### src/rtl/instr_encoder_if.sv
// Instruction request stream plus program-memory write port of the instruction encoder.
interface instr_encoder_if #(
    parameter int ADDR_W = 15
);
    logic              in_valid;
    logic              in_ready;
    logic              in_kind;
    logic [15:0]       in_imm;
    logic              in_am;
    logic [4:0]        in_alu;
    logic [2:0]        in_dst;
    logic [2:0]        in_jmp;
    logic              in_last;
    logic              prog_we;
    logic [ADDR_W-1:0] prog_addr;
    logic [15:0]       prog_data;

    modport master (
        output in_valid, in_kind, in_imm, in_am, in_alu, in_dst, in_jmp, in_last,
        input  in_ready, prog_we, prog_addr, prog_data
    );

    modport slave (
        input  in_valid, in_kind, in_imm, in_am, in_alu, in_dst, in_jmp, in_last,
        output in_ready, prog_we, prog_addr, prog_data
    );
endinterface

### src/rtl/instr_encoder.sv
// Program-load engine: packs field-level instruction requests into 16-bit words
// and writes them to consecutive program-memory addresses.
module instr_encoder #(
    parameter int ADDR_W    = 15,
    parameter int DEPTH     = 32768,
    parameter int BASE_ADDR = 0
) (
    input  logic              clk,
    input  logic              rst,
    input  logic              start,
    instr_encoder_if.slave    bus,
    output logic [ADDR_W:0]   count,
    output logic              busy,
    output logic              done,
    output logic [1:0]        err
);
    typedef enum logic [1:0] {
        S_IDLE = 2'd0,
        S_LOAD = 2'd1,
        S_DONE = 2'd2
    } state_e;

    localparam logic [ADDR_W:0]   DEPTH_C = (ADDR_W + 1)'(DEPTH);
    localparam logic [ADDR_W-1:0] BASE_C  = ADDR_W'(BASE_ADDR);
    localparam logic [ADDR_W:0]   ONE_C   = (ADDR_W + 1)'(1);

    state_e            state_q;
    logic [ADDR_W:0]   acc_q;
    logic [ADDR_W:0]   count_q;
    logic [1:0]        err_q;
    logic              we_q;
    logic [ADDR_W-1:0] addr_q;
    logic [15:0]       data_q;

    logic              ready_s;
    logic              accept_s;
    logic              imm_bad_s;
    logic [15:0]       word_d;

    // acc_q counts words already committed to a write slot, so a write still in
    // flight is reserved before count_q catches up one cycle later.
    always_comb begin
        ready_s   = (state_q == S_LOAD) && (acc_q < DEPTH_C) && !start;
        accept_s  = bus.in_valid && ready_s;
        imm_bad_s = !bus.in_kind && bus.in_imm[15];
        if (bus.in_kind) begin
            word_d = {1'b1, 2'b11, bus.in_am, 1'b0, bus.in_alu, bus.in_dst, bus.in_jmp};
        end else begin
            word_d = {1'b0, bus.in_imm[14:0]};
        end
    end

    always_ff @(posedge clk or posedge rst) begin
        if (rst) begin
            state_q <= S_IDLE;
            acc_q   <= '0;
            count_q <= '0;
            err_q   <= 2'b00;
            we_q    <= 1'b0;
            addr_q  <= BASE_C;
            data_q  <= 16'h0000;
        end else begin
            we_q <= 1'b0;
            if (start) begin
                state_q <= S_LOAD;
                acc_q   <= '0;
                count_q <= '0;
                err_q   <= 2'b00;
            end else begin
                if (we_q) begin
                    count_q <= count_q + ONE_C;
                    if ((count_q + ONE_C) == DEPTH_C) begin
                        err_q[1] <= 1'b1;
                    end
                end
                if (accept_s) begin
                    if (imm_bad_s) begin
                        err_q[0] <= 1'b1;
                    end else begin
                        we_q   <= 1'b1;
                        addr_q <= BASE_C + acc_q[ADDR_W-1:0];
                        data_q <= word_d;
                        acc_q  <= acc_q + ONE_C;
                    end
                    if (bus.in_last) begin
                        state_q <= S_DONE;
                    end
                end
            end
        end
    end

    assign bus.in_ready  = ready_s;
    assign bus.prog_we   = we_q;
    assign bus.prog_addr = addr_q;
    assign bus.prog_data = data_q;
    assign count         = count_q;
    assign err           = err_q;
    assign busy          = (state_q == S_LOAD);
    assign done          = (state_q == S_DONE);
endmodule

### src/flat_wrapper.sv
// flat-port wrapper written by rule: the top's interface ports become plain ports
module instr_encoder_flat 
#(
    parameter int ADDR_W    = 15,
    parameter int DEPTH     = 32768,
    parameter int BASE_ADDR = 0
)
  (clk, rst, start, count, busy, done, err, bus_in_valid, bus_in_kind, bus_in_imm, bus_in_am, bus_in_alu, bus_in_dst, bus_in_jmp, bus_in_last, bus_in_ready, bus_prog_we, bus_prog_addr, bus_prog_data);
  instr_encoder_if #(.ADDR_W(ADDR_W)) bus_i ();
  input  logic clk;
  input  logic rst;
  input  logic start;
  output logic [ADDR_W:0] count;
  output logic busy;
  output logic done;
  output logic [1:0] err;
  input wire logic [$bits(bus_i.in_valid)-1:0] bus_in_valid;
  input wire logic [$bits(bus_i.in_kind)-1:0] bus_in_kind;
  input wire logic [$bits(bus_i.in_imm)-1:0] bus_in_imm;
  input wire logic [$bits(bus_i.in_am)-1:0] bus_in_am;
  input wire logic [$bits(bus_i.in_alu)-1:0] bus_in_alu;
  input wire logic [$bits(bus_i.in_dst)-1:0] bus_in_dst;
  input wire logic [$bits(bus_i.in_jmp)-1:0] bus_in_jmp;
  input wire logic [$bits(bus_i.in_last)-1:0] bus_in_last;
  output wire logic [$bits(bus_i.in_ready)-1:0] bus_in_ready;
  output wire logic [$bits(bus_i.prog_we)-1:0] bus_prog_we;
  output wire logic [$bits(bus_i.prog_addr)-1:0] bus_prog_addr;
  output wire logic [$bits(bus_i.prog_data)-1:0] bus_prog_data;
  assign bus_i.in_valid = bus_in_valid;
  assign bus_i.in_kind = bus_in_kind;
  assign bus_i.in_imm = bus_in_imm;
  assign bus_i.in_am = bus_in_am;
  assign bus_i.in_alu = bus_in_alu;
  assign bus_i.in_dst = bus_in_dst;
  assign bus_i.in_jmp = bus_in_jmp;
  assign bus_i.in_last = bus_in_last;
  assign bus_in_ready = bus_i.in_ready;
  assign bus_prog_we = bus_i.prog_we;
  assign bus_prog_addr = bus_i.prog_addr;
  assign bus_prog_data = bus_i.prog_data;
  instr_encoder #(.ADDR_W(ADDR_W), .DEPTH(DEPTH), .BASE_ADDR(BASE_ADDR)) u_core (.clk(clk), .rst(rst), .start(start), .bus(bus_i), .count(count), .busy(busy), .done(done), .err(err));
endmodule
### config.mk
export PLATFORM = asap7
export DESIGN_NAME = instr_encoder_flat
export DESIGN_NICKNAME = d
export VERILOG_FILES = /design/src/rtl/instr_encoder_if.sv /design/src/rtl/instr_encoder.sv /design/src/flat_wrapper.sv
export SDC_FILE = /design/constraint.sdc
export NUM_CORES = 1
export LEC_CHECK = 0
export BUFFER_PORTS_ARGS = -buffer_cell BUFx2_ASAP7_75t_R
export CAP_MARGIN = 30
export CORE_MARGIN = 1
export CORE_UTILIZATION = 50
export CORNER = BC
export CTS_CLUSTER_DIAMETER = 30
export DETAILED_ROUTE_END_ITERATION = 12
export GPL_TIMING_DRIVEN = 0
export PLACE_DENSITY_LB_ADDON = 0.05
export SLEW_MARGIN = 5
export SYNTH_ARGS = -nofsm -noshare
export SYNTH_HDL_FRONTEND = slang
export SYNTH_SLANG_ARGS = --single-unit
export TNS_END_PERCENT = 20
### constraint.sdc
# times in ps, capacitances in fF
create_clock -name clk -period 210 [get_ports clk]
set_input_delay 21 -clock clk [delete_from_list [all_inputs] [get_ports clk]]
set_output_delay 21 -clock clk [all_outputs]
set_load 0.5 [all_outputs]
==> impl_metrics.toml, run 1 <==
[setup_path]
critPathLaunch = "u_core.count[1]$_DFFE_PP0P_"
critPathArrivalTime_ps = 248
crit_type = "reg -> reg"
worst_ep_required_time_ps = 244
critPathMaxFanout = 4
cp-start-kind = "register"
timing.rr.start = "u_core.count[1]$_DFFE_PP0P_"
end_kind = "register"

[flow_run]
max_cap_violations = 0

[clocking]
cts.sinks = 68
cts_buffer_depth = 2
cts_tree = "built"
clockRootBuffer = "BUFx2"
h-tree-depth = 3
clkLatencyLatePin_ps = 48
clk_pin_slew_ps = 29
cts_buffers = 9

[power_and_ir_drop]
pwr-share-seq = 0.429
peakVddDrop_mv = 5.52
p_leak_nw = 33.5
p_clk_frac = 0.329
pwr_density_cell_nw_per_um2 = 15600
p_int_w = 0.000691
switchingPower_w = 0.000346
switching_share = 0.333
pwr-share-comb = 0.242

[timing]
finalSetupViolations = 2
slew_violations = 0
slew_headroom = 0.680
fmax_mhz = 4670
tightestPinTransition_ps = 102
setup_ws_ps = -4.22
rsz0062_at_grt = "yes"
hold_ws_ps = -0.308
fin_crit_sh = 1.02
fin_skew_ps = 5.38
finalHoldViolCount = 2
layout_min_cycle_time_ps = 214

[floorplanning]
dieArea_um2 = 141
initial_utilization = 0.511
die_h_um = 11.9
coreArea_um2 = 95.5
placementRows = 36
ioPinCount = 87
die_x_um = 11.9

[placed_design]
io_buffers = 85
place_area_um2 = 60.3
dpl.cell_count = 559
dp_hpwl_um = 694
gp_congestion = 0.545

[final_layout]
area.sequential_um2 = 25.8
insertedDiodeCount = 0
final_area_um2 = 66.4
final_cell_mix = "BUFx2, INVx1, DFFASRHQNx1, TIEHIx1, NAND2x1"
syn2layout_area_growth_pct = 36.2
multiInputGateArea_um2 = 19.0
stdcell_count = 625
nNetsFinal = 582
fill_cells = 555
final_common_cell = "BUFx2"
drive_above_1_share = 0.430

[route]
route.m3.wl_um = 492
wl_m4_um = 75
postRouteAntennaNets = 0
wl_per_cell_um = 1.58
viasPerCell = 5.97
num_vias = 3733
route.detailed.drc = 0
wirelength_um = 988
drt_iter0_drc = 133
m2Wirelength_um = 367
first_pass_iters = 4

[run_status]
status = "complete, but fails checks"
violations = "negative hold slack, negative setup slack"

[hold_path]
hold_class = "in -> async"

[synth]
yosys_warnings = 1
ys_seq_area_frac = 0.528
avgSynthCellArea_um2 = 0.146
netlist-cell-type-count = 29
netlist_area_um2 = 48.8
netlist_instances = 334
synth_seq_cells = 68

[grt]
grtUsageTotal = 0.0901
grt_max_degree = 41
grt.overflow.total = 0
grt_pass1_wl_mm = 1.64
grt_pass1_vias = 3668
## path summary, 6_finish.rpt
kind	end	slack, ps	cells past startpoint
setup reg to reg	u_core.count[13]$_DFFE_PP0P_	-4	6
hold reg to reg	u_core.bus.prog_data[11]$_DFFE_PP0P_	39	1
hold / removal	u_core.bus.prog_data[6]$_DFFE_PP0P_	-0.3	3
setup / recovery	u_core.count[13]$_DFFE_PP0P_	-4	6
min in group clk	u_core.bus.prog_data[11]$_DFFE_PP0P_	3	4
max in group asynchronous	u_core.bus.prog_data[15]$_DFFE_PP0P_	146	4
## cell type report
class                      instances  area share
sequential                        68       0.388
multi-input combinational        181       0.286
timing repair buffer             136       0.157
inverter                          71      0.0476
tie                               68      0.0448
tap                               72      0.0316
buffer                            13      0.0173
clock buffer                      11      0.0169
clock inverter                     5      0.0105
## what timing repair did
action                     CTS  global route
hold endpoints to repair    48             3
hold buffers                32             3
cloned                       0             0
setup endpoints to repair   36            15
setup buffers               13             2
resized for setup            4             5
pin swaps                    6             7
## registers in the layout, indices dropped and copies added, names as in the netlist
signal,count
u_core.bus.prog_addr,15
u_core.bus.prog_we,1
u_core.count,16
u_core.state_q,2
u_core.err,2
u_core.bus.prog_data,16
u_core.acc_q,16
## kinds of logic after synthesis
kind of cell              count (synthesis)  synth area share
xor gates and xnor gates                 10            0.0329
other                                     1          0.000897
and+or+nand+nor                          99             0.187
DFF                                      68             0.528
buffers and inverters                    84            0.0861
AOI/OAI and AO/OA                        72             0.165
## power by group through the flow
stage / sequential [W] / combinational (W) / clock (W)
CTS: 0.000445 / 0.000251 / 0.000342
floorplan: 0.000456 / 0.000140 / 0
detailed placement: 0.000458 / 0.000232 / 0
global route: 0.000448 / 0.000267 / 0.000357
finish: 0.000445 / 0.000251 / 0.000341
global placement: 0.000458 / 0.000227 / 0
## cells in the mapped netlist, drive strengths merged
cell,n,area [um^2]
OA21,18,1.84
OR5,7,0.816
TIEHI,1,0.0437
AO21,4,0.350
AOI21,19,2.22
OAI22,1,0.146
NAND2,36,3.15
AND2,13,1.14
DFFASRHQN,68,25.8
OAI21,14,1.63
AND5,1,0.117
OA211,16,1.87
INV,71,3.15
NOR2,2,0.175
OR4,7,0.744
OR3,13,1.20
BUF,13,1.05
AND3,14,1.22
XNOR2,3,0.481
OR2,6,0.554
XOR2,7,1.12
## metal layers
metal | track usage | vias up | share of wire
M1 | - | 1434 | -
M2 | 0.193 | 2051 | 0.37
M3 | 0.185 | 191 | 0.50
M4 | 0.0250 | 57 | 0.076
M5 | 0.0395 | 0 | 0.054
M6 | 0 | 0 | 0
M7 | 0 | - | 0
## metrics by stage
| step | hold WS, ps | setup slack (ps) | total power [W] | utilization | setup TNS, ps |
|---|---|---|---|---|---|
| final | -0.308 | -4.22 | 0.00104 | 0.696 | -5.66 |
| after global routing | 0.254 | -8.72 | 0.00107 | 0.696 | -28.2 |
| after CTS | 0.158 | -7.36 | 0.00104 | 0.690 | -10.8 |
| after detailed placement | 33.0 | -22.7 | 0.000690 | 0.632 | -456 |
| after global placement | 32.7 | -22.1 | 0.000686 | 0.628 | -410 |
| after floorplan | 23.9 | -12.8 | 0.000595 | - | -24.8 |
## worst max-delay path: stages (launching register included)
cell	delay, ps
DFFASRHQNx1	49
OR5x1	41
OR4x2	36
BUFx3	15
OR3x4	32
NAND2x1	8
AND3x1	18
No activity file was read; power rests on OpenSTA's default activity.
==> inputs of run 2 (changes only) <==
SKIP_CTS_REPAIR_TIMING = 1   (was unset)
==> run 2 against run 1 <==
The flow finishes with violations (negative setup slack). Sequential cell count stayed put. Total power hardly changed. Global-route usage is 0.63 points lower. Sequential power hardly changed. Cell count is 0.64% lower. Via count is 1.5% lower. Count of clock-buffer cells in the layout stayed put. Utilization is 0.66 points lower. First-iteration DRC count is 26% lower.
==> impl_metrics.toml, run 2 (synthesized netlist as in run 1, its figures left out) <==
[clocking]
clockRootBuffer = "BUFx2"
clk_pin_slew_ps = 29
cts.sinks = 68
clkLatencyLatePin_ps = 48
cts_tree = "built"
h-tree-depth = 3
cts_buffer_depth = 2
cts_buffers = 9

[route]
drt_iter0_drc = 99
m2Wirelength_um = 359
wl_per_cell_um = 1.54
postRouteAntennaNets = 0
route.m3.wl_um = 468
first_pass_iters = 4
num_vias = 3676
wl_m4_um = 76
route.detailed.drc = 0
wirelength_um = 957
viasPerCell = 5.92

[flow_run]
max_cap_violations = 0

[hold_path]
hold_class = "in -> reg"

[floorplanning]
coreArea_um2 = 95.5
placementRows = 36
ioPinCount = 87
initial_utilization = 0.511
die_h_um = 11.9
dieArea_um2 = 141
die_x_um = 11.9

[placed_design]
dp_hpwl_um = 694
io_buffers = 85
gp_congestion = 0.545
dpl.cell_count = 559

[timing]
slew_violations = 0
rsz0062_at_grt = "yes"
tightestPinTransition_ps = 100
finalHoldViolCount = 0
setup_ws_ps = -19.5
slew_headroom = 0.686
finalSetupViolations = 12
fmax_mhz = 4360
layout_min_cycle_time_ps = 229
fin_crit_sh = 1.09
fin_skew_ps = 5.17

[setup_path]
critPathArrivalTime_ps = 263
crit_chain = "OR5x1 -> OR4x2 -> BUFx3 -> OR3x4 -> NAND2x1 -> AND3x1"
critical_path.top_delay_family = "simple AND/OR/NAND/NOR gates"
end_kind = "register"
worst_ep_required_time_ps = 244
crit_type = "reg -> reg"
worst-path-buf-inv = 1
cp-start-kind = "register"
critPathMaxFanout = 5
crit_path_top_delay_cell = "DFFASRHQNx1"
cpPeakStageDelay_ps = 53

[run_status]
status = "complete, but fails checks"
violations = "negative setup slack"

[final_layout]
multiInputGateArea_um2 = 18.8
final_common_cell = "BUFx2"
fill_cells = 560
syn2layout_area_growth_pct = 34.9
drive_above_1_share = 0.424
area.sequential_um2 = 25.8
nNetsFinal = 578
post-route-util = 0.689
final_cell_mix = "BUFx2, INVx1, DFFASRHQNx1, TIEHIx1, NAND2x1"
insertedDiodeCount = 0
stdcell_count = 621

[grt]
grtUsageTotal = 0.0838
grt_pass1_wl_mm = 1.52
grt.overflow.total = 0
grt_max_degree = 41
grt_pass1_vias = 3414

[power_and_ir_drop]
peakVddDrop_mv = 5.49
pwr-share-seq = 0.429
pwr_density_cell_nw_per_um2 = 15800
p_clk_frac = 0.329
switching_share = 0.333
p_int_w = 0.000691
pwr-share-comb = 0.241
p_leak_nw = 32.5
switchingPower_w = 0.000345
[run 2: stage by stage]
step	setup TNS, ps	hold WS [ps]	total power [W]	cell area, um^2	setup slack [ps]
finish	-73.2	2.77	0.00104	65.8	-19.5
global route	-177	0.453	0.00107	65.8	-23.2
CTS	-630	-20.6	0.00102	62.2	-29.5
detailed placement	-456	33.0	0.000690	60.3	-22.7
global placement	-410	32.7	0.000686	60.0	-22.1
floorplan	-24.8	23.9	0.000595	51.7	-12.8
[run 2: cell type report]
| class | instances | area share |
|---|---|---|
| inverters | 71 | 0.0481 |
| clock buffers | 11 | 0.0171 |
| plain buffers | 13 | 0.0171 |
| multi-input cells | 181 | 0.286 |
| well taps | 72 | 0.0319 |
| clock inverters | 5 | 0.0106 |
| repair buffers | 132 | 0.152 |
| tie cells | 68 | 0.0452 |
| flip-flops and latches | 68 | 0.392 |
[run 2: final timing paths]
check	end	depth (start not counted)	slack, ps	startpoint
max	u_core.count[13]$_DFFE_PP0P_	6	-19	u_core.count[0]$_DFFE_PP0P_
min	u_core.bus.prog_data[11]$_DFFE_PP0P_	4	3	bus_in_kind
max reg2reg	u_core.count[13]$_DFFE_PP0P_	6	-19	u_core.count[0]$_DFFE_PP0P_
min reg2reg	u_core.bus.prog_data[11]$_DFFE_PP0P_	1	39	u_core.bus.prog_data[11]$_DFFE_PP0P_
max in group asynchronous	u_core.acc_q[7]$_DFFE_PP0P_	5	134	rst
min in group asynchronous	u_core.bus.prog_data[6]$_DFFE_PP0P_	4	12	rst
[run 2: layer usage]
layer	vias up	share of wire	track usage
M1	1426	-	-
M2	2008	0.38	0.183
M3	184	0.49	0.167
M4	58	0.079	0.0244
M5	0	0.055	0.0389
M6	0	0	0
M7	-	0	0
[run 2: power groups by stage]
stage                     clock network [W]  registers (W)  logic [W]
after floorplan                           0       0.000456   0.000140
after global placement                    0       0.000458   0.000227
after detailed placement                  0       0.000458   0.000232
after CTS                          0.000342       0.000446   0.000233
after global routing               0.000357       0.000448   0.000266
final                              0.000341       0.000445   0.000250
[run 2: worst register-to-register path, stage delays in order, from the launching register on]
cell	delay, ps
DFFASRHQNx1	53
OR5x1	42
OR4x2	42
BUFx3	18
OR3x4	34
NAND2x1	9
AND3x1	18
==> inputs of run 3 (changes only) <==
RECOVER_POWER = 100   (was unset)
==> run 3 against run 2 <==
The flow still finishes with violations (negative setup slack). Total power fell by 0.29%. Via count is 0.19% higher. Wire length down 0.42%. Critical path type unchanged. Largest power group unchanged.
==> impl_metrics.toml, run 3 (synthesized netlist as in run 1, its figures left out) <==
[clocking]
cts.sinks = 68
clk_pin_slew_ps = 28
h-tree-depth = 3
clkLatencyLatePin_ps = 48
cts_buffer_depth = 2
clockRootBuffer = "BUFx2"
cts_buffers = 9
cts_tree = "built"

[setup_path]
critPathLaunch = "u_core.count[0]$_DFFE_PP0P_"
cp-start-kind = "register"
critPathArrivalTime_ps = 262
crit_type = "reg -> reg"
end_kind = "register"
worst_ep_required_time_ps = 244
critPathMaxFanout = 5
timing.rr.start = "u_core.count[0]$_DFFE_PP0P_"

[timing]
setup_ws_ps = -18.7
fmax_mhz = 4370
slew_violations = 0
tightestPinTransition_ps = 177
rsz0062_at_grt = "yes"
finalSetupViolations = 12
fin_skew_ps = 5.22
slew_headroom = 0.445
fin_crit_sh = 1.09
finalHoldViolCount = 0
layout_min_cycle_time_ps = 229

[route]
first_pass_iters = 4
route.detailed.drc = 0
viasPerCell = 5.93
wl_per_cell_um = 1.53
drt_iter0_drc = 112
wirelength_um = 953
postRouteAntennaNets = 0
num_vias = 3683

[floorplanning]
ioPinCount = 87
placementRows = 36
dieArea_um2 = 141
die_h_um = 11.9
initial_utilization = 0.511
coreArea_um2 = 95.5
die_x_um = 11.9

[power_and_ir_drop]
p_total_w = 0.00103
p_clk_frac = 0.330
pwr_density_cell_nw_per_um2 = 15800
switching_share = 0.333
peakVddDrop_mv = 5.49
p_int_w = 0.000689
switchingPower_w = 0.000344
pwr-share-seq = 0.431
p_leak_nw = 32.2
pwr-share-comb = 0.239

[grt]
grt.overflow.total = 0
grt_pass1_vias = 3414
grtUsageTotal = 0.0838
grt_pass1_wl_mm = 1.52
grt_max_degree = 41

[run_status]
status = "complete, but fails checks"
violations = "negative setup slack"

[hold_path]
hold_start = "bus_in_kind"
hold_class = "in -> reg"

[final_layout]
insertedDiodeCount = 0
stdcell_count = 621
final_cell_mix = "BUFx2, INVx1, DFFASRHQNx1, TIEHIx1, NAND2x1"
syn2layout_area_growth_pct = 34.3
final_area_um2 = 65.5
drive_above_1_share = 0.423
final_common_cell = "BUFx2"
fill_cells = 563
nNetsFinal = 578

[placed_design]
dpl.cell_count = 559
dp_hpwl_um = 694
place_area_um2 = 60.3
io_buffers = 85
gp_congestion = 0.545

[flow_run]
max_cap_violations = 0
## run 3: cell count changes in the layout (fill, tap and decap cells not counted)
cell / before / now
BUFx3: 11 / 10
BUFx2: 139 / 141
BUFx16f: 1 / 0
INVx2: 2 / 1
INVx1: 68 / 69
## run 3: area by class of cell
cell class	count	area, um^2	area share
Clock inverter	5	0.700	0.0107
Buffer	13	1.12	0.0171
Clock buffer	11	1.12	0.0171
Timing Repair Buffer	132	9.75	0.149
Multi-Input combinational cell	181	18.8	0.287
Inverter	71	3.15	0.0481
Sequential cell	68	25.8	0.393
Tap cell	72	2.10	0.0320
Tie cell	68	2.97	0.0454
## run 3: power groups by stage
stage / Combinational (W) / Sequential [W] / Clock [W]
final: 0.000247 / 0.000446 / 0.000341
after floorplan: 0.000140 / 0.000456 / 0
after global routing: 0.000264 / 0.000449 / 0.000357
after global placement: 0.000227 / 0.000458 / 0
after CTS: 0.000233 / 0.000446 / 0.000342
after detailed placement: 0.000232 / 0.000458 / 0
## run 3: worst max-delay path, cell delays in order (launching register included)
cell         delay [ps]
DFFASRHQNx1          53
OR5x1                42
OR4x2                41
BUFx3                18
OR3x4                33
NAND2x1               9
AND3x1               18
## run 3: path summary, 6_finish.rpt
path	cells past startpoint	slack [ps]	to
max	6	-19	u_core.count[13]$_DFFE_PP0P_
min	4	3	u_core.bus.prog_data[11]$_DFFE_PP0P_
max reg2reg	6	-19	u_core.count[13]$_DFFE_PP0P_
min reg2reg	1	39	u_core.bus.prog_data[11]$_DFFE_PP0P_
max in group asynchronous	5	59	u_core.bus.prog_data[13]$_DFFE_PP0P_
min in group asynchronous	4	37	u_core.bus.prog_data[6]$_DFFE_PP0P_
## run 3: stage by stage
| step | hold WS (ps) | worst slack [ps] | TNS [ps] | utilization |
|---|---|---|---|---|
| 3_5_place_dp | 33.0 | -22.7 | -456 | 0.632 |
| 5_1_grt | 0.453 | -23.2 | -177 | 0.686 |
| 4_1_cts | -20.6 | -29.5 | -630 | 0.651 |
| 6_report | 2.74 | -18.7 | -70.6 | 0.686 |
| 3_3_place_gp | 32.7 | -22.1 | -410 | 0.628 |
| 2_1_floorplan | 23.9 | -12.8 | -24.8 | - |
## run 3: routing by layer
layer | vias up | wire length, um | global-route usage
M2 | 2019 | 359 | 0.183
M7 | - | 0 | 0
M5 | 0 | 52 | 0.0389
M6 | 0 | 0 | 0
M1 | 1426 | - | -
M3 | 180 | 465 | 0.167
M4 | 58 | 75 | 0.0244
